Note: the PDK is modified. The flow below ran on IHP SG13G2 with a modified .lib file, in which the cells' delays, pin capacitances and power were randomly rescaled. The results are therefore not those of the original IHP SG13G2. The other PDK files (.lef, .gds, wire RC) are unchanged.

[config.mk]
export PLATFORM = ihp-sg13g2
export DESIGN_NAME = alu_share_arbiter_flat
export DESIGN_NICKNAME = d
export VERILOG_FILES = /design/src/rtl/alu_share_arbiter_if.sv /design/src/rtl/alu_share_arbiter.sv /design/src/flat_wrapper.sv
export SDC_FILE = /design/constraint.sdc
export NUM_CORES = 1
export LEC_CHECK = 0
export ABC_CLOCK_PERIOD_IN_PS = 2200
export BUFFER_PORTS_ARGS = -buffer_cell sg13g2_buf_2
export CELL_PAD_IN_SITES_DETAIL_PLACEMENT = 0
export CELL_PAD_IN_SITES_GLOBAL_PLACEMENT = 1
export CORE_ASPECT_RATIO = 0.75
export CORE_MARGIN = 18
export CORE_UTILIZATION = 35
export DETAILED_ROUTE_END_ITERATION = 10
export GPL_TIMING_DRIVEN = 0
export LIB_FILES = /design/modified/sg13g2_stdcell_typ_1p20V_25C.lib
export PLACE_DENSITY = 0.86
export SYNTH_ARGS = -nofsm -noshare
export SYNTH_HDL_FRONTEND = slang
export SYNTH_SLANG_ARGS = --single-unit
[constraint.sdc]
create_clock -name clk -period 2.2 [get_ports clk]
set_input_delay 0.11 -clock clk [delete_from_list [all_inputs] [get_ports clk]]
set_output_delay 0.11 -clock clk [all_outputs]
set_load 0.01 [all_outputs]
[src/rtl/alu_share_arbiter_if.sv]
// Requester-side and ALU-side signal bundle for the shared-ALU arbiter.
// The arbiter uses the slave view; requesters and the ALU use the master view.
interface alu_share_arbiter_if #(
    parameter int NREQ  = 4,
    parameter int WIDTH = 32,
    parameter int OPW   = 3
);
    logic [NREQ-1:0]       req_valid;
    logic [NREQ-1:0]       req_ready;
    logic [NREQ*WIDTH-1:0] req_busA;
    logic [NREQ*WIDTH-1:0] req_busB;
    logic [NREQ*OPW-1:0]   req_op;

    logic [WIDTH-1:0]      alu_busA;
    logic [WIDTH-1:0]      alu_busB;
    logic [OPW-1:0]        alu_op;
    logic [WIDTH-1:0]      alu_dataOut;
    logic [3:0]            alu_flags;

    logic [NREQ-1:0]       rsp_valid;
    logic [NREQ-1:0]       rsp_ready;
    logic [WIDTH-1:0]      rsp_data;
    logic [3:0]            rsp_flags;

    modport master (
        output req_valid, req_busA, req_busB, req_op, rsp_ready, alu_dataOut, alu_flags,
        input  req_ready, alu_busA, alu_busB, alu_op, rsp_valid, rsp_data, rsp_flags
    );

    modport slave (
        input  req_valid, req_busA, req_busB, req_op, rsp_ready, alu_dataOut, alu_flags,
        output req_ready, alu_busA, alu_busB, alu_op, rsp_valid, rsp_data, rsp_flags
    );
endinterface

[src/rtl/alu_share_arbiter.sv]
// Round-robin arbiter sharing one ALU among NREQ requesters: grant, drive
// registered operands, wait ALU_LAT cycles, capture result, hand it back.
module alu_share_arbiter #(
    parameter int NREQ    = 4,
    parameter int WIDTH   = 32,
    parameter int OPW     = 3,
    parameter int ALU_LAT = 1
) (
    input  logic                 clk,
    input  logic                 rst_n,
    alu_share_arbiter_if.slave   bus,
    output logic                 busy
);
    localparam int IW = $clog2(NREQ);
    localparam int LW = (ALU_LAT > 1) ? $clog2(ALU_LAT) : 1;

    typedef enum logic [1:0] {IDLE = 2'd0, EXEC = 2'd1, RESP = 2'd2} state_t;

    state_t          state, stateNext;
    logic [IW-1:0]   rrPtr, grantIdx, pickIdx;
    logic [LW-1:0]   latCnt;
    logic [IW:0]     pickSum;
    logic [NREQ-1:0] reqRot;
    logic            anyValid, latDone, rspDone;

    // Rotate the request vector so bit 0 is the rrPtr slot; the lowest set bit wins.
    always_comb begin
        reqRot   = NREQ'({bus.req_valid, bus.req_valid} >> rrPtr);
        anyValid = |bus.req_valid;
        pickSum  = {1'b0, rrPtr};
        for (int k = NREQ - 1; k >= 0; k--) begin
            if (reqRot[k]) pickSum = {1'b0, rrPtr} + (IW+1)'(k);
        end
        pickIdx = (pickSum >= (IW+1)'(NREQ)) ? IW'(pickSum - (IW+1)'(NREQ)) : IW'(pickSum);
    end

    assign latDone = (latCnt == LW'(ALU_LAT - 1));
    assign rspDone = (state == RESP) && bus.rsp_ready[grantIdx];

    always_ff @(posedge clk or negedge rst_n) begin
        if (!rst_n) state <= IDLE;
        else        state <= stateNext;
    end

    // NOTE: every output of this block gets a default first, so no path leaves one unassigned and no latch is inferred.
    always_comb begin
        stateNext     = state;
        bus.req_ready = '0;
        bus.rsp_valid = '0;
        busy          = (state != IDLE);
        unique case (state)
            IDLE: begin
                if (anyValid) begin
                    // req_ready is combinational; keep it quiet while reset is held.
                    if (rst_n) bus.req_ready = NREQ'(1) << pickIdx;
                    stateNext = EXEC;
                end
            end
            EXEC: if (latDone) stateNext = RESP;
            RESP: begin
                bus.rsp_valid = NREQ'(1) << grantIdx;
                if (rspDone) stateNext = IDLE;
            end
            default: stateNext = IDLE;
        endcase
    end

    // NOTE: sequential state uses non-blocking assignments so all registers update together from pre-edge values.
    always_ff @(posedge clk or negedge rst_n) begin
        if (!rst_n) begin
            rrPtr         <= '0;
            grantIdx      <= '0;
            latCnt        <= '0;
            bus.alu_busA  <= '0;
            bus.alu_busB  <= '0;
            bus.alu_op    <= '0;
            bus.rsp_data  <= '0;
            bus.rsp_flags <= '0;
        end else begin
            unique case (state)
                IDLE: begin
                    if (anyValid) begin
                        grantIdx     <= pickIdx;
                        latCnt       <= '0;
                        bus.alu_busA <= WIDTH'(bus.req_busA >> (int'(pickIdx) * WIDTH));
                        bus.alu_busB <= WIDTH'(bus.req_busB >> (int'(pickIdx) * WIDTH));
                        bus.alu_op   <= OPW'(bus.req_op >> (int'(pickIdx) * OPW));
                    end
                end
                EXEC: begin
                    latCnt <= latCnt + LW'(1);
                    if (latDone) begin
                        bus.rsp_data  <= bus.alu_dataOut;
                        bus.rsp_flags <= bus.alu_flags;
                    end
                end
                RESP: begin
                    if (rspDone) begin
                        rrPtr <= (grantIdx == IW'(NREQ - 1)) ? '0 : grantIdx + IW'(1);
                    end
                end
                default: ;
            endcase
        end
    end
endmodule

[src/flat_wrapper.sv]
// flat-port wrapper written by rule: the top's interface ports become plain ports
module alu_share_arbiter_flat 
#(
    parameter int NREQ    = 4,
    parameter int WIDTH   = 32,
    parameter int OPW     = 3,
    parameter int ALU_LAT = 1
)
  (clk, rst_n, busy, bus_req_valid, bus_req_busA, bus_req_busB, bus_req_op, bus_rsp_ready, bus_alu_dataOut, bus_alu_flags, bus_req_ready, bus_alu_busA, bus_alu_busB, bus_alu_op, bus_rsp_valid, bus_rsp_data, bus_rsp_flags);
  alu_share_arbiter_if #(.NREQ(NREQ), .WIDTH(WIDTH), .OPW(OPW)) bus_i ();
  input  logic clk;
  input  logic rst_n;
  output logic busy;
  input wire logic [$bits(bus_i.req_valid)-1:0] bus_req_valid;
  input wire logic [$bits(bus_i.req_busA)-1:0] bus_req_busA;
  input wire logic [$bits(bus_i.req_busB)-1:0] bus_req_busB;
  input wire logic [$bits(bus_i.req_op)-1:0] bus_req_op;
  input wire logic [$bits(bus_i.rsp_ready)-1:0] bus_rsp_ready;
  input wire logic [$bits(bus_i.alu_dataOut)-1:0] bus_alu_dataOut;
  input wire logic [$bits(bus_i.alu_flags)-1:0] bus_alu_flags;
  output wire logic [$bits(bus_i.req_ready)-1:0] bus_req_ready;
  output wire logic [$bits(bus_i.alu_busA)-1:0] bus_alu_busA;
  output wire logic [$bits(bus_i.alu_busB)-1:0] bus_alu_busB;
  output wire logic [$bits(bus_i.alu_op)-1:0] bus_alu_op;
  output wire logic [$bits(bus_i.rsp_valid)-1:0] bus_rsp_valid;
  output wire logic [$bits(bus_i.rsp_data)-1:0] bus_rsp_data;
  output wire logic [$bits(bus_i.rsp_flags)-1:0] bus_rsp_flags;
  assign bus_i.req_valid = bus_req_valid;
  assign bus_i.req_busA = bus_req_busA;
  assign bus_i.req_busB = bus_req_busB;
  assign bus_i.req_op = bus_req_op;
  assign bus_i.rsp_ready = bus_rsp_ready;
  assign bus_i.alu_dataOut = bus_alu_dataOut;
  assign bus_i.alu_flags = bus_alu_flags;
  assign bus_req_ready = bus_i.req_ready;
  assign bus_alu_busA = bus_i.alu_busA;
  assign bus_alu_busB = bus_i.alu_busB;
  assign bus_alu_op = bus_i.alu_op;
  assign bus_rsp_valid = bus_i.rsp_valid;
  assign bus_rsp_data = bus_i.rsp_data;
  assign bus_rsp_flags = bus_i.rsp_flags;
  alu_share_arbiter #(.NREQ(NREQ), .WIDTH(WIDTH), .OPW(OPW), .ALU_LAT(ALU_LAT)) u_core (.clk(clk), .rst_n(rst_n), .bus(bus_i), .busy(busy));
endmodule
[ihp-sg13g2_excerpts/config.mk]
# Excerpt of ihp-sg13g2/config.mk
# The design's config.mk overrides what is set with ?=.
export DONT_USE_CELLS += \
sg13g2_lgcp_1 \
sg13g2_sighold \
sg13g2_slgcp_1 \
sg13g2_dfrbp_2
export MIN_ROUTING_LAYER    ?= Metal2
export MAX_ROUTING_LAYER    ?= Metal5
[ihp-sg13g2_excerpts/tech.lef]
# Excerpt of ihp-sg13g2/lef/sg13g2_tech.lef
LAYER Metal2
  TYPE ROUTING ;
  DIRECTION VERTICAL ;
  PITCH 0.48 ;
  WIDTH 0.20 ;
END Metal2
LAYER Metal3
  TYPE ROUTING ;
  DIRECTION HORIZONTAL ;
  PITCH 0.42 ;
  WIDTH 0.20 ;
END Metal3
LAYER Metal4
  TYPE ROUTING ;
  DIRECTION VERTICAL ;
  PITCH 0.48 ;
  WIDTH 0.20 ;
END Metal4
LAYER Metal5
  TYPE ROUTING ;
  DIRECTION HORIZONTAL ;
  PITCH 0.42 ;
  WIDTH 0.20 ;
END Metal5
# Excerpt of ihp-sg13g2/lef/sg13g2_stdcell.lef
SITE CoreSite
  CLASS CORE ;
  SIZE 0.48 BY 3.78 ;
END CoreSite
[ihp-sg13g2_excerpts/setRC.tcl]
# Excerpt of ihp-sg13g2/setRC.tcl
# Resistance in kohm and capacitance in pF, per um of wire. Final timing uses extracted values instead.
set_layer_rc -layer Metal2 -resistance 2.53519E-03 -capacitance 1.69121E-04
set_layer_rc -layer Metal3 -resistance 1.54329E-03 -capacitance 1.82832E-04
set_layer_rc -layer Metal4 -resistance 6.31424E-04 -capacitance 1.66454E-04
set_layer_rc -layer Metal5 -resistance 6.84051E-04 -capacitance 8.57431E-05
set_wire_rc -signal -resistance 2.07259E-03 -capacitance 1.73072E-04
set_wire_rc -clock -resistance 2.48603E-03 -capacitance 1.44812E-04
[ihp-sg13g2_excerpts/modified/cells.lib]
/* modified .lib (not the original values) */
/* Excerpt of the modified library that the flow read. Cells: for some kinds of gate, the type with
   the most instances after synthesis (run 1). Some cells of the worst setup path after synthesis
   (run 1) are included. Delay tables are given for some arcs of that path, cut to the rows and
   columns near its slews and loads. Where several tables fit an arc's edges, the slowest sets its
   delay; tables that set no delay on this path are left out. Further tables are examples, with
   their first few index points only. Other cells, attributes and tables are omitted. */
/* /design/modified/sg13g2_stdcell_typ_1p20V_25C.lib (modified) */
library (sg13g2_stdcell_typ_1p20V_25C) {
  delay_model : table_lookup;
  capacitive_load_unit (1,pf);
  leakage_power_unit : "1pW";
  time_unit : "1ns";
  voltage_unit : "1V";
  nom_voltage : 1.2;
  power_lut_template (POWER_7x7ds1) {
    variable_1 : input_transition_time;
    variable_2 : total_output_net_capacitance;
  }
  lu_table_template (TIMING_DELAY_7x7ds1) {
    variable_1 : input_net_transition;
    variable_2 : total_output_net_capacitance;
  }
  power_lut_template (passive_POWER_7x1ds1) {
    variable_1 : input_transition_time;
  }
  cell (sg13g2_a21o_1) {
    area : 12.7008;
    pin (X) {
      direction : "output";
      function : "((A1*A2)+B1)";
      timing () {
        related_pin : "A2";
        timing_sense : positive_unate;
        timing_type : combinational;
        when : "!B1";
        cell_fall (TIMING_DELAY_7x7ds1) {
          index_1 ("0.0186, 0.0966, 0.174");
          index_2 ("0.001, 0.0234, 0.039");
          values ( \
            "0.122675, 0.20134, 0.24548", \
            "0.160801, 0.240269, 0.284333", \
            "0.187335, 0.268482, 0.312908" \
          );
        }
      }
    }
    pin (A1) {
      direction : "input";
      capacitance : 0.00271758;
    }
    pin (A2) {
      direction : "input";
      capacitance : 0.00280734;
    }
    pin (B1) {
      direction : "input";
      capacitance : 0.00263163;
    }
  }
  cell (sg13g2_a21oi_1) {
    area : 9.072;
    cell_leakage_power : 95.0159;
    pin (Y) {
      direction : "output";
      function : "!((A1*A2)+B1)";
      internal_power () {
        related_pin : "B1";
        rise_power (POWER_7x7ds1) {
          index_1 ("0.0186, 0.0966, 0.174");
          index_2 ("0.001, 0.0234, 0.039");
          values ( \
            "0.00187406, 0.00224798, 0.00221348", \
            "0.00182439, 0.00204001, 0.00208015", \
            "0.00195308, 0.00197604, 0.00202576" \
          );
        }
      }
    }
    pin (A1) {
      direction : "input";
      capacitance : 0.00301392;
    }
    pin (A2) {
      direction : "input";
      capacitance : 0.00304949;
    }
    pin (B1) {
      direction : "input";
      capacitance : 0.00287829;
    }
  }
  cell (sg13g2_and3_1) {
    area : 12.7008;
    cell_leakage_power : 92.3971;
    pin (X) {
      direction : "output";
      function : "(A*B*C)";
    }
    pin (A) {
      direction : "input";
      capacitance : 0.00309358;
    }
    pin (B) {
      direction : "input";
      capacitance : 0.00306758;
    }
    pin (C) {
      direction : "input";
      capacitance : 0.00307743;
    }
  }
  cell (sg13g2_and3_2) {
    area : 12.7008;
    pin (X) {
      direction : "output";
      function : "(A*B*C)";
      timing () {
        related_pin : "C";
        timing_sense : positive_unate;
        timing_type : combinational;
        cell_rise (TIMING_DELAY_7x7ds1) {
          index_1 ("0.0186, 0.0966");
          index_2 ("0.001, 0.0468");
          values ( \
            "0.178766, 0.305907", \
            "0.221697, 0.349235" \
          );
        }
      }
    }
    pin (A) {
      direction : "input";
      capacitance : 0.00311644;
    }
    pin (B) {
      direction : "input";
      capacitance : 0.00307923;
    }
    pin (C) {
      direction : "input";
      capacitance : 0.00308396;
    }
  }
  cell (sg13g2_buf_1) {
    area : 7.2576;
    cell_leakage_power : 70.6029;
    pin (X) {
      direction : "output";
      function : "A";
    }
    pin (A) {
      direction : "input";
      capacitance : 0.00233129;
    }
  }
  cell (sg13g2_buf_16) {
    area : 45.36;
    pin (X) {
      direction : "output";
      function : "A";
      timing () {
        related_pin : "A";
        timing_sense : positive_unate;
        timing_type : combinational;
        cell_rise (TIMING_DELAY_7x7ds1) {
          index_1 ("0.0186, 0.0966");
          index_2 ("0.001, 0.3744");
          values ( \
            "0.0817156, 0.189715", \
            "0.136671, 0.246413" \
          );
        }
      }
    }
    pin (A) {
      direction : "input";
      capacitance : 0.0175614;
    }
  }
  cell (sg13g2_dfrbpq_1) {
    area : 48.9888;
    cell_leakage_power : 275.679;
    pin (Q) {
      direction : "output";
      function : "IQ";
      timing () {
        related_pin : "CLK";
        timing_sense : non_unate;
        timing_type : rising_edge;
        cell_rise (TIMING_DELAY_7x7ds1) {
          index_1 ("0.0186, 0.0966");
          index_2 ("0.001, 0.0234, 0.039");
          values ( \
            "0.15006, 0.212694, 0.254277", \
            "0.186128, 0.249314, 0.291009" \
          );
        }
      }
    }
    pin (CLK) {
      direction : "input";
      capacitance : 0.00254811;
      internal_power () {
        rise_power (passive_POWER_7x1ds1) {
          index_1 ("0.0186, 0.0966");
          values ( \
            "0.0131457, 0.012686" \
          );
        }
      }
    }
    pin (D) {
      direction : "input";
      capacitance : 0.00130605;
    }
    pin (RESET_B) {
      direction : "input";
      capacitance : 0.00467973;
    }
    ff (IQ,IQN) {
      clear : "RESET_B'";
      clocked_on : "CLK";
      next_state : "D";
    }
  }
  cell (sg13g2_inv_1) {
    area : 5.4432;
    cell_leakage_power : 56.7029;
    pin (Y) {
      direction : "output";
      function : "!(A)";
      timing () {
        related_pin : "A";
        timing_sense : negative_unate;
        timing_type : combinational;
        cell_rise (TIMING_DELAY_7x7ds1) {
          index_1 ("0.0186, 0.0966");
          index_2 ("0.001, 0.0234");
          values ( \
            "0.0261172, 0.107819", \
            "0.0505884, 0.161771" \
          );
        }
      }
    }
    pin (A) {
      direction : "input";
      capacitance : 0.00329757;
    }
  }
  cell (sg13g2_mux2_1) {
    area : 18.144;
    cell_leakage_power : 216.778;
    pin (X) {
      direction : "output";
      function : "(!S*A0)+(S*A1)";
      timing () {
        related_pin : "S";
        timing_sense : negative_unate;
        timing_type : combinational;
        when : "(A0 * !A1)";
        cell_fall (TIMING_DELAY_7x7ds1) {
          index_1 ("0.0186, 0.0966, 0.174");
          index_2 ("0.001, 0.0234, 0.039");
          values ( \
            "0.20098, 0.296792, 0.349176", \
            "0.249388, 0.345096, 0.397657", \
            "0.280236, 0.375772, 0.428549" \
          );
        }
      }
      internal_power () {
        related_pin : "S";
        rise_power (POWER_7x7ds1) {
          index_1 ("0.0186, 0.0966");
          index_2 ("0.001, 0.0234, 0.039");
          values ( \
            "0.00798756, 0.00832249, 0.00834669", \
            "0.00790718, 0.00822512, 0.00827651" \
          );
        }
      }
    }
    pin (A0) {
      direction : "input";
      capacitance : 0.00344788;
    }
    pin (A1) {
      direction : "input";
      capacitance : 0.00357692;
    }
    pin (S) {
      direction : "input";
      capacitance : 0.00626238;
    }
  }
  cell (sg13g2_nand2_1) {
    area : 7.2576;
    cell_leakage_power : 59.3093;
    pin (Y) {
      direction : "output";
      function : "!(A*B)";
      timing () {
        related_pin : "A";
        timing_sense : negative_unate;
        timing_type : combinational;
        cell_rise (TIMING_DELAY_7x7ds1) {
          index_1 ("0.0186, 0.0966");
          index_2 ("0.001, 0.0234, 0.039");
          values ( \
            "0.01772, 0.067751, 0.101475", \
            "0.0340904, 0.10102, 0.135947" \
          );
        }
      }
    }
    pin (A) {
      direction : "input";
      capacitance : 0.00282821;
    }
    pin (B) {
      direction : "input";
      capacitance : 0.00291856;
    }
  }
  cell (sg13g2_nor2_1) {
    area : 7.2576;
    cell_leakage_power : 77.9481;
    pin (Y) {
      direction : "output";
      function : "!(A+B)";
    }
    pin (A) {
      direction : "input";
      capacitance : 0.00304068;
    }
    pin (B) {
      direction : "input";
      capacitance : 0.00291906;
    }
  }
  cell (sg13g2_nor2b_2) {
    area : 12.7008;
    pin (Y) {
      direction : "output";
      function : "!(A+!B_N)";
      timing () {
        related_pin : "A";
        timing_sense : negative_unate;
        timing_type : combinational;
        cell_fall (TIMING_DELAY_7x7ds1) {
          index_1 ("0.0186, 0.0966");
          index_2 ("0.001, 0.0468");
          values ( \
            "0.0176459, 0.0670665", \
            "0.03458, 0.107723" \
          );
        }
      }
    }
    pin (A) {
      direction : "input";
      capacitance : 0.00567165;
    }
    pin (B_N) {
      direction : "input";
      capacitance : 0.00268047;
    }
  }
  cell (sg13g2_o21ai_1) {
    area : 9.072;
    cell_leakage_power : 94.98;
    pin (Y) {
      direction : "output";
      function : "!((A1+A2)*B1)";
      timing () {
        related_pin : "A2";
        timing_sense : negative_unate;
        timing_type : combinational;
        cell_rise (TIMING_DELAY_7x7ds1) {
          index_1 ("0.0186, 0.0966, 0.174");
          index_2 ("0.001, 0.0234");
          values ( \
            "0.0818773, 0.30291", \
            "0.123056, 0.352789", \
            "0.151959, 0.401513" \
          );
        }
      }
    }
    pin (A1) {
      direction : "input";
      capacitance : 0.00360756;
    }
    pin (A2) {
      direction : "input";
      capacitance : 0.00357444;
    }
    pin (B1) {
      direction : "input";
      capacitance : 0.0034343;
    }
  }
  cell (sg13g2_or2_1) {
    area : 9.072;
    cell_leakage_power : 96.5118;
    pin (X) {
      direction : "output";
      function : "(A+B)";
      timing () {
        related_pin : "A";
        timing_sense : positive_unate;
        timing_type : combinational;
        cell_rise (TIMING_DELAY_7x7ds1) {
          index_1 ("0.0186, 0.0966");
          index_2 ("0.001, 0.0234");
          values ( \
            "0.0749677, 0.162714", \
            "0.124395, 0.212837" \
          );
        }
      }
    }
    pin (A) {
      direction : "input";
      capacitance : 0.00306125;
    }
    pin (B) {
      direction : "input";
      capacitance : 0.00284843;
    }
  }
  cell (sg13g2_xnor2_1) {
    area : 14.5152;
    cell_leakage_power : 126.599;
    pin (Y) {
      direction : "output";
      function : "!(A^B)";
      timing () {
        related_pin : "A";
        timing_sense : non_unate;
        timing_type : combinational;
        cell_rise (TIMING_DELAY_7x7ds1) {
          index_1 ("0.0186, 0.0966");
          index_2 ("0.001, 0.0234");
          values ( \
            "0.0805062, 0.275894", \
            "0.121268, 0.323503" \
          );
        }
      }
    }
    pin (A) {
      direction : "input";
      capacitance : 0.00663371;
    }
    pin (B) {
      direction : "input";
      capacitance : 0.00600421;
    }
  }
}
Results with the modified .lib:
# --- Yosys cells after proc, flatten, opt, wreduce, memory -nomap -nowiden ---
# Index checks and enable logic that the tools add are counted.
totals:
  register_bits: 110
  in_bits: 314
  output_inout_bits: 112
classes:
  n_addsub: 6
  n_mul: 1
  n_lt_le_gt_ge: 2
  n_eq_ne: 6
  shift: 6
  muxes: 18
  n_bitwise: 1
  n_reduce_logical: 10
op_table:
  columns: ["cell", "n"]
  rows:
  - ["128-bit by 7-bit >> shifter with 32-bit output", 2]
  - ["12-bit by 32-bit >> shifter with 3-bit output", 1]
  - ["4-bit 2-to-1 mux", 4]
  - ["3-bit 2-to-1 mux", 4]
  - ["2-bit 2-to-1 mux", 5]
  - ["2-bit AND reduction", 4]
  - ["1-bit by 2-bit left shift with 4-bit output (first input constant)", 2]
  - ["8-bit by 2-bit >> shifter with 4-bit output", 1]
  - ["2-bit by 2-bit adder with 3-bit output (second input constant)", 2]
  - ["2-bit one-hot mux with 3 select lines", 1]
  - ["2-bit equality test (second input constant)", 2]
  - ["2-bit by 2-bit multiplier with 4-bit output (second input constant)", 1]
  - ["2-bit by 1-bit inequality test with 1-bit output (second input constant)", 2]
  - ["2-bit nonzero test", 2]
  - ["4-bit OR reduction", 1]
  - ["2-bit by 1-bit adder with 3-bit output (second input constant)", 1]
  - ["3-bit greater-or-equal comparator (second input constant)", 1]
  - ["2-bit by 3-bit < comparator with 1-bit output (second input constant)", 1]
  - ["3-bit AND reduction", 1]
  - ["2-bit by 1-bit adder with 2-bit output (second input constant)", 1]
  - ["1-bit binary-select mux with 2-bit select", 1]
  - ["2-bit by 1-bit equality test with 1-bit output (second input constant)", 1]
  - ["2-bit zero test", 1]
  - ["1-bit 2-to-1 mux", 2]
  - ["6 further kinds", 6]

# --- Logic depth before layout (Yosys ltp) ---
# Gate-level depths: netlist (run 1).
logic_depth:
  word_depth: 11
  ltp_mapped: 10

# --- Least setup slack after synthesis (run 1) ---
# Ideal clock, no wire load.
synth_path:
  path_type: "register -> register"
  from: "register u_core.rrPtr[1]"
  to: "register u_core.bus.alu_busA[0] (netlist name)"
  setup_ps: 116
  t_arrival_ps: 1730
  setup_slack_ps: 353
  path_stages_with_launch: 11
  path_buffers: 4
  path_cell_list: "dfrbpq_1 buf_16 and2_2 nor2b_2 o21ai_1 buf_4 and3_2 buf_16 buf_16 mux2_1 a21o_1"
synth_via:
  elab_chain_cells: 8
  word_cells_on_any_way: 12
synth_rtl:
  columns: ["item", "line_no", "rtl"]
  rows:
  - ["from (decl)", "alu_share_arbiter.sv:20", "logic [IW-1:0] rrPtr, grantIdx, pickIdx;"]
  - ["from (signal assigned)", "alu_share_arbiter.sv:99", "rrPtr <= (grantIdx == IW'(NREQ - 1)) ? '0 : grantIdx + IW'(1);"]
  - ["2-bit by 2-bit adder with 3-bit output / 8-bit by 2-bit >> shifter with 4-bit output (equally long branches)", "alu_share_arbiter.sv:32, alu_share_arbiter.sv:28", null]
  - ["3-bit 2-to-1 mux (3 in a row)", "alu_share_arbiter.sv:32", "if (reqRot[k]) pickSum = {1'b0, rrPtr} + (IW+1)'(k);"]
  - ["3-bit 2-to-1 mux (*)", "alu_share_arbiter.sv:32", null]
  - ["3-bit greater-or-equal comparator / 2-bit by 1-bit subtractor with 2-bit output (equally long branches)", "alu_share_arbiter.sv:34", "pickIdx = (pickSum >= (IW+1)'(NREQ)) ? IW'(pickSum - (IW+1)'(NREQ)) : IW'(pickSum);"]
  - ["2-bit 2-to-1 mux (*)", "alu_share_arbiter.sv:34", null]
  - ["128-bit by 7-bit >> shifter with 32-bit output (*)", "alu_share_arbiter.sv:85", "bus.alu_busA <= WIDTH'(bus.req_busA >> (int'(pickIdx) * WIDTH));"]
# Every way passes the cells marked *; elsewhere a longest branch is shown, timed or not.
# A chain may end at the register's enable or synchronous reset.

# --- Worst setup path after layout (run 1) ---
layout_path:
  from: "register u_core.rrPtr[1]"
  to: "register u_core.bus.alu_busA[21] (netlist name)"
layout_via:
  elab_chain_cells: 8
  word_cells_on_any_way: 12
layout_rtl:
  columns: ["item", "line_no"]
  rows:
  - ["2-bit by 2-bit adder with 3-bit output / 8-bit by 2-bit >> shifter with 4-bit output (equally long branches)", "alu_share_arbiter.sv:32, alu_share_arbiter.sv:28"]
  - ["3-bit 2-to-1 mux (3 in a row)", "alu_share_arbiter.sv:32"]
  - ["3-bit 2-to-1 mux (*)", "alu_share_arbiter.sv:32"]
  - ["3-bit greater-or-equal comparator / 2-bit by 1-bit subtractor with 2-bit output (equally long branches)", "alu_share_arbiter.sv:34"]
  - ["2-bit 2-to-1 mux (*)", "alu_share_arbiter.sv:34"]
  - ["128-bit by 7-bit >> shifter with 32-bit output (*)", "alu_share_arbiter.sv:85"]
# Marks and branches as above.

# --- Use of the excerpt's cells after synthesis (run 1) ---
synth_cell_usage:
  columns: ["cell", "n", "area_um2"]
  rows:
  - ["dfrbpq_1", 110, 5388.8]
  - ["mux2_1", 98, 1778.1]
  - ["a21oi_1", 71, 644.1]
  - ["nor2_1", 71, 515.3]
  - ["a21o_1", 69, 876.4]
  - ["buf_1", 25, 181.4]
  - ["nand2_1", 15, 108.9]
  - ["inv_1", 11, 59.9]
  - ["o21ai_1", 10, 90.7]
  - ["buf_16", 8, 362.9]
  - ["and3_1", 6, 76.2]
  - ["or2_1", 4, 36.3]
  - ["xnor2_1", 1, 14.5]
  - ["and3_2", 1, 12.7]
  - ["nor2b_2", 1, 12.7]
  - ["types not in the excerpt (15)", 154, 1690.2]
  - ["total", 655, 11849.1]

# --- Slew, load and delay along the worst setup path after synthesis (run 1) ---
# Ideal clock, no wire load.
synth_launch:
  path_type: "register -> register"
  launch_clock_arrival_ns: 0.0000
synth_path_arcs:
  columns: ["cell", "pins", "edges", "input_transition_ns", "fanout", "load_cap_pF", "arc_delay_ns"]
  rows:
  - ["dfrbpq_1", "CLK to Q", "rise to rise", 0.0000, 1, 0.0179, 0.1885]
  - ["buf_16", "A to X", "rise to rise", 0.0786, 10, 0.0303, 0.1326]
  - ["and2_2", "B to X", "rise to rise", 0.0355, 2, 0.0088, 0.1528]
  - ["nor2b_2", "A to Y", "rise to fall", 0.0530, 2, 0.0062, 0.0319]
  - ["o21ai_1", "A2 to Y", "fall to rise", 0.0246, 1, 0.0040, 0.1145]
  - ["buf_4", "A to X", "rise to rise", 0.1102, 7, 0.0208, 0.1960]
  - ["and3_2", "C to X", "rise to rise", 0.0606, 1, 0.0179, 0.2487]
  - ["buf_16", "A to X", "rise to rise", 0.0901, 8, 0.1198, 0.1670]
  - ["buf_16", "A to X", "rise to rise", 0.0670, 10, 0.0632, 0.1340]
  - ["mux2_1", "S to X", "rise to fall", 0.0461, 1, 0.0028, 0.2256]
  - ["a21o_1", "A2 to X", "fall to fall", 0.0495, 1, 0.0013, 0.1389]
synth_path_end:
  t_arrival_ns: 1.7305
  required_ns: 2.0840
  setup_slack_ns: 0.3535

Results with the modified .lib:
==> out/metrics.cfg, run 1 <==
[synthesis]
netlist.area_leader.share = 0.455
syn-instance-count = 655
ys_ff_latch = 110
synth_nets = 969
ys_types = 30
netlist_area_um2 = 11900
syn_area_per_cell_um2 = 18.1
synth_area_leaders = dfrbpq_1 45%, mux2_1 15%, a21o_1 7.4%
yosysTopAreaCell = dfrbpq_1
synth_warnings = 1
ys.flop_type = dfrbpq_1
ys_seq_area_frac = 0.455

[hold_path]
hold_class = input port to register

[timing]
skew_ns = 0.00829
rsz0062_at_grt = true
setup_tns_ns = 0
worst_pin_slew_ns = 0.413
post-route-period-util = 0.949
drv_fanout = 1
slew_headroom = 0.835
fmax_ghz = 0.479
setup_violations = 0
period_needed_ns = 2.09
maxSlewViolCount = 0
final_hold_viol_count = 0

[worst_setup_path]
path_delay_family = buffers and inverters
worstSetupStartpointType = register
setup.worst_path.end_class = register
critical_path_class = register to register
path_max_fanout = 8
slowest_stage = mux2_1
worstPathArrival_ns = 2.45
path_cells = buf_16 > and2_2 > nor2b_2 > o21ai_1 > buf_4 > and3_2 > buf_16 > buf_16 > buf_1 > mux2_1 > a21o_1
cpMostUsedCell = buf_16
crit_buf_inv = 5
cp_data_required_time_ns = 2.56
critPathMaxStageDelay_ns = 0.28

[final_layout]
seq_area_um2 = 5390
n_fill_cell = 1680
multi_input_area_um2 = 5550
layout-drive-gt1-share = 0.408
finalNetCount = 1618
diodes = 0
fin_cells = 1304
areaGrowthSynthToFinish_pct = 67.2

[global_route]
grt_pass1_wl_mm = 62.9
grt_start_max_net_pins = 17
antenna_found_initial = 0
grt_pass1_vias = 7884
overflow = 0
grt_usage = 0.116

[pwr]
switching_share = 0.260
vdd_ir_drop_max_mv = 11.6
seqPwrFrac = 0.389
p_clk_frac = 0.155
p_leak_nw = 862
pwr_density_cell_nw_per_um2 = 685
p_int_mw = 10.0
p_sw_mw = 3.52
comb_power_share = 0.457

[placed_design]
place.port_buffers = 423
gp_congestion = 0.646
placedCellCount = 1146
dp.final_hpwl_mm = 34.9

[clocking]
root_buffer = buf_8
cts_sinks = 110
clk_latency_ns = 0.47
cts_tree = built
cts_buffers = 17
cts.reportedPaths.clkPinSlew_ns = 0.05
ctsHtreeMaxLevel = 4
cts_max_path_buffers = 2

[die]
die_width_um = 248
start_util = 0.360
dieArea_um2 = 48500
die_h_um = 195
fp-row-count = 41
taps = 0
core_area_um2 = 32900
pin_count = 426

[status]
status = finished, violations left
failed_checks = fanout limit

[route]
dr_wl_metal4_um = 954
num_vias = 7603
viasPerCell = 5.83
wl_metal3_mm = 20.4
wl_mm = 45.3
firstDrtPassIters = 5
metal2_length_mm = 23.9
drc = 0
wl_per_cell_um = 34.7
ant_nets = 0
drt_iter0_drc = 381

[job]
cap_violations = 0

==> power by group through the flow <==
stage,sequential [mW],combinational [mW],clock (mW)
detailed placement,5.30,5.11,0
global placement,5.28,4.82,0
CTS,5.26,5.69,2.13
finish,5.27,6.19,2.10
global route,5.33,6.62,2.20
floorplan,5.43,2.70,0
==> synth_stat cells, types with 2 or more instances <==
library cell / number
a21oi_2: 2
nor2_1: 71
mux2_1: 98
nor2b_1: 19
a21oi_1: 71
buf_2: 23
nand2_1: 15
buf_16: 8
a21o_1: 69
and3_1: 6
a221oi_1: 14
dfrbpq_1: 110
or2_1: 4
buf_8: 2
inv_1: 11
nor3_1: 4
buf_4: 4
o21ai_1: 10
a22oi_1: 69
nand2b_1: 11
buf_1: 25
==> tightest hold or removal path, cell delays in order <==
cell	delay (ns)
buf_2	0.07
a22oi_1	0.07
a21oi_1	0.10
a21o_1	0.08
==> final cells by class <==
cell class / count / share of cell area
flip-flops and latches: 110 / 0.272
inverters: 12 / 0.00339
multi-input cells: 471 / 0.280
plain buffers: 61 / 0.0529
clock buffers: 19 / 0.0387
repair buffers: 631 / 0.352
==> per-stage QoR <==
stage / total power, mW / util / hold slack [ns] / worst slack, ns / area [um2]
after floorplan: 8.14 / - / 0.203 / 0.353 / 11900
after global placement: 10.1 / 0.477 / 0.273 / -0.365 / 15700
after detailed placement: 10.4 / 0.492 / 0.280 / -0.730 / 16200
after CTS: 13.1 / 0.579 / 0.000184 / 0.00346 / 19000
after global routing: 14.2 / 0.603 / 0.00250 / -0.0625 / 19800
final: 13.6 / 0.603 / 0.0206 / 0.112 / 19800
==> state kept, by name (all words and copies together) (netlist names) <==
signal / count
u_core.latCnt: 1
u_core.bus.alu_busA: 32
u_core.bus.alu_busB: 32
u_core.bus.rsp_data: 32
u_core.rrPtr: 2
u_core.bus.alu_op: 3
u_core.bus.rsp_flags: 4
u_core.state: 2
u_core.grantIdx: 2
==> layer usage <==
metal	share of wire	global-route usage	vias to the layer above
Metal5	0	0	-
Metal1	-	-	3774
Metal2	0.53	0.280	3659
Metal3	0.45	0.192	170
Metal4	0.021	0	0
==> kinds of logic after synthesis <==
group	synth area share
AOI/OAI and AO/OA	0.219
xor gates and xnor gates	0.00123
buffers and inverters	0.0781
DFF	0.455
muxes	0.153
and+or+nand+nor	0.0939
==> worst paths after layout <==
| kind | startpoint | endpoint | slack [ns] | cells after the start |
|---|---|---|---|---|
| setup reg to reg | u_core.rrPtr[1] | u_core.bus.alu_busA[21] | 0.11 | 11 |
| max in group asynchronous | rst_n | u_core.bus.alu_busA[20] | 0.73 | 5 |
| hold / removal | bus_req_busB[122] | u_core.bus.alu_busB[26] | 0.02 | 4 |
| setup / recovery | u_core.rrPtr[1] | u_core.bus.alu_busA[21] | 0.11 | 11 |
| min in group asynchronous | rst_n | u_core.state[0] | 0.45 | 3 |
| hold reg to reg | u_core.latCnt | u_core.state[0] | 0.29 | 2 |
==> timing repair <==
action | in CTS | in global routing
pin swaps | 4 | 19
hold buffers | 98 | 11
endpoints found under the setup margin | 63 | 76
hold endpoints to repair | 77 | 4
setup buffers | 12 | 20
gates resized for setup | 59 | 58
==> placed cells by master, fill, tap and decap left out, types with 11 or more instances in the layout <==
| cell type | n |
|---|---|
| inv_1 | 11 |
| a221oi_1 | 14 |
| a21o_1 | 69 |
| dfrbpq_1 | 108 |
| buf_1 | 82 |
| dlygate4sd3_1 | 109 |
| nor2_1 | 70 |
| buf_8 | 30 |
| nand2_1 | 14 |
| a22oi_1 | 69 |
| buf_16 | 34 |
| nor2b_1 | 18 |
| buf_2 | 449 |
| mux2_1 | 98 |
| a21oi_1 | 71 |
Note: power is estimated with default switching activity, not from simulation.
==> run 2: changes to the inputs <==
Settings changed: ABC_AREA set to 1.
Results with the modified .lib:
==> run 2 against run 1 <==
Compared with the run above:
- via count is 37% higher
- area after synthesis grew 9.5%
- first-iteration DRC count is 150% higher
- final cell count up 35%
- clock skew rose by 0.0052 ns
- largest cell class unchanged
- setup slack better by 0.039 ns
- sequential cell count stayed put
- global-route usage up 3.0 points
- the flow still finishes with violations (fanout limit)
- die area rose by 7.9%
- sequential share of layout area decreased by 4.3 points
==> out/metrics.cfg, run 2 <==
[synthesis]
netlist.area_leader.share = 0.415
synthMuxAreaShare = 0.0503
yosysMostFrequentCell = nand2_1
synth_comb_area_leader = simple AND/OR/NAND/NOR gates
synth_area_leaders = dfrbpq_1 42%, nand3_1 15%, nand2_1 13%
ys_seq_area_frac = 0.415
ys_ff_latch = 110
ys.flop_type = dfrbpq_1
yosysTopAreaCell = dfrbpq_1
synth-simple-area-share = 0.450
synth-compound-area-share = 0.00657
synthTopCellsByCount = 230 x nand2_1, 209 x nand3_1, 110 x dfrbpq_1
synth_warnings = 1
synth_nets = 1238
ys_types = 25
synth_xor_area_frac = 0
syn_area_per_cell_um2 = 14.0
netlist_area_um2 = 13000
syn-instance-count = 924

[final_layout]
layout_commonest_cell = buf_2
finalNetCount = 2073
layout-drive-gt1-share = 0.323
fin_area_um2 = 23500
final_cell_mix = 458 x buf_2, 307 x dlygate4sd3_1, 230 x nand2_1
diodes = 0
top_regs = u_core.bus.alu_busA x32, u_core.bus.alu_busB x32, u_core.bus.rsp_data x32
final_util = 0.652
areaGrowthSynthToFinish_pct = 81.1

[worst_setup_path]
worstSetupStartpointType = register
path_max_fanout = 7
critical_path_class = register to primary output
critPathMaxStageDelay_ns = 0.21
cp_data_required_time_ns = 2.09
worstPathArrival_ns = 1.94
setup.worst_path.end_class = primary output
cpMostUsedCell = nand2_2
slowest_stage = dfrbpq_2
path_cells = buf_16 > inv_8 > nand2_2 > nand2_2 > nand2_2 > nand2_2 > nor2_2 > nand2_2 > nand2_1 > nand2_1 > buf_8 > buf_8 > buf_8 > nor4_2 > buf_2

[global_route]
overflow = 0
grt_usage = 0.146
grt_start_max_net_pins = 17
grt_pass1_wl_mm = 84.6
grt_pass1_vias = 10152
antenna_found_initial = 0

[timing]
drv_fanout = 1
slew_headroom = 0.837
skew_ns = 0.0135
post-route-period-util = 0.931
final_hold_viol_count = 0
setup_tns_ns = 0
maxSlewViolCount = 0
setup_violations = 0
period_needed_ns = 2.05
fmax_ghz = 0.488
worst_pin_slew_ns = 0.409
worst_slack_ns = 0.151
rsz0062_at_grt = false

[clocking]
cts_buffers = 17
cts_tree = built
cts.reportedPaths.clkPinSlew_ns = 0.05
clk_latency_ns = 0.48
cts_sinks = 110
cts_max_path_buffers = 2
ctsHtreeMaxLevel = 4
root_buffer = buf_8

[hold_path]
hold_class = input port to asynchronous set/reset pin

[die]
pin_count = 426
die_width_um = 258
die_h_um = 203
dieArea_um2 = 52400
taps = 0
core_area_um2 = 36000
fp-row-count = 43
start_util = 0.360

[route]
viasPerCell = 5.90
wl_metal3_mm = 26.1
ant_nets = 0
drc = 0
wl_mm = 61.0
firstDrtPassIters = 5
num_vias = 10380
dr_wl_metal4_mm = 5.99
metal2_length_mm = 28.8
top_layer_used = Metal5
drt_iter0_drc = 945
wl_per_cell_um = 34.7

[placed_design]
dp.final_hpwl_mm = 42.3
place_area_um2 = 17400
place.port_buffers = 425
gp_congestion = 0.614
pre_cts_slack_ns = -0.882

[status]
failed_checks = fanout limit
status = finished, violations left

[job]
cap_violations = 0

## run 2: cell count changes in the layout (fill, tap and decap cells not counted), sizes merged, moves of 7 or more
cell / before / now
nand3: 1 / 209
dlygate4sd3: 109 / 307
a21oi: 73 / 4
a22oi: 69 / 0
and3: 7 / 0
nor2: 71 / 83
mux2: 98 / 36
a21o: 69 / 1
a221oi: 14 / 0
nor2b: 20 / 73
nand2b: 11 / 68
nand2: 15 / 246
## run 2: through the flow
step | hold slack (ns) | instances
3_5_place_dp | 0.303 | 1431
5_1_grt | 0.225 | 1759
2_1_floorplan | 0.203 | 924
4_1_cts | -0.0718 | 1746
6_report | 0.249 | 1759
3_3_place_gp | 0.303 | 1349
## run 2: layer usage
layer / global-route usage / vias up
Metal1: - / 4771
Metal2: 0.349 / 4872
Metal3: 0.230 / 719
Metal4: 0.0183 / 18
Metal5: 0 / -
## run 2: final cells by class
| class | instances | area (um2) |
|---|---|---|
| fillers | 1697 | 12500 |
| repair buffers | 820 | 9740 |
| multi-input cells | 732 | 6610 |
| flip-flops and latches | 110 | 5390 |
| plain buffers | 65 | 904 |
| clock buffers | 19 | 767 |
| inverters | 13 | 90.7 |
## run 2: kinds of logic after synthesis
group	Yosys count
and+or+nand+nor	687
DFF	110
buffers and inverters	82
muxes	36
AOI/OAI and AO/OA	9
## run 2: what timing repair did
item	4_1_cts	5_1_grt
hold endpoints to repair	105	15
gates cloned	0	0
setup endpoints to repair	73	43
gates resized for setup	39	13
setup buffers	5	2
pin swaps	1	1
hold buffers	292	15
## run 2: critical path: cells and delay by family (launching register included)
family | cells | cell delay (ns)
buffers and inverters | 6 | 0.75
flip-flops | 1 | 0.21
AND/OR/NAND/NOR | 9 | 0.49
## run 2: path summary, 6_finish.rpt
| check | depth (start not counted) | to | from | slack (ns) |
|---|---|---|---|---|
| setup / recovery | 15 | bus_req_ready[1] | u_core.rrPtr[0] | 0.15 |
| hold / removal | 2 | u_core.bus.alu_busA[8] | rst_n | 0.25 |
| setup reg to reg | 18 | u_core.bus.alu_busB[21] | u_core.rrPtr[0] | 0.16 |
| hold reg to reg | 2 | u_core.bus.alu_busA[5] | u_core.bus.alu_busA[5] | 0.32 |
| max in group asynchronous | 6 | u_core.bus.rsp_data[0] | rst_n | 0.40 |
| min in group clk | 6 | u_core.grantIdx[1] | bus_req_valid[0] | 0.28 |
Power of run 2 is left out: the tool's default activity adds up to more than one toggle a clock period on the data nets, which glitch-free logic cannot reach.
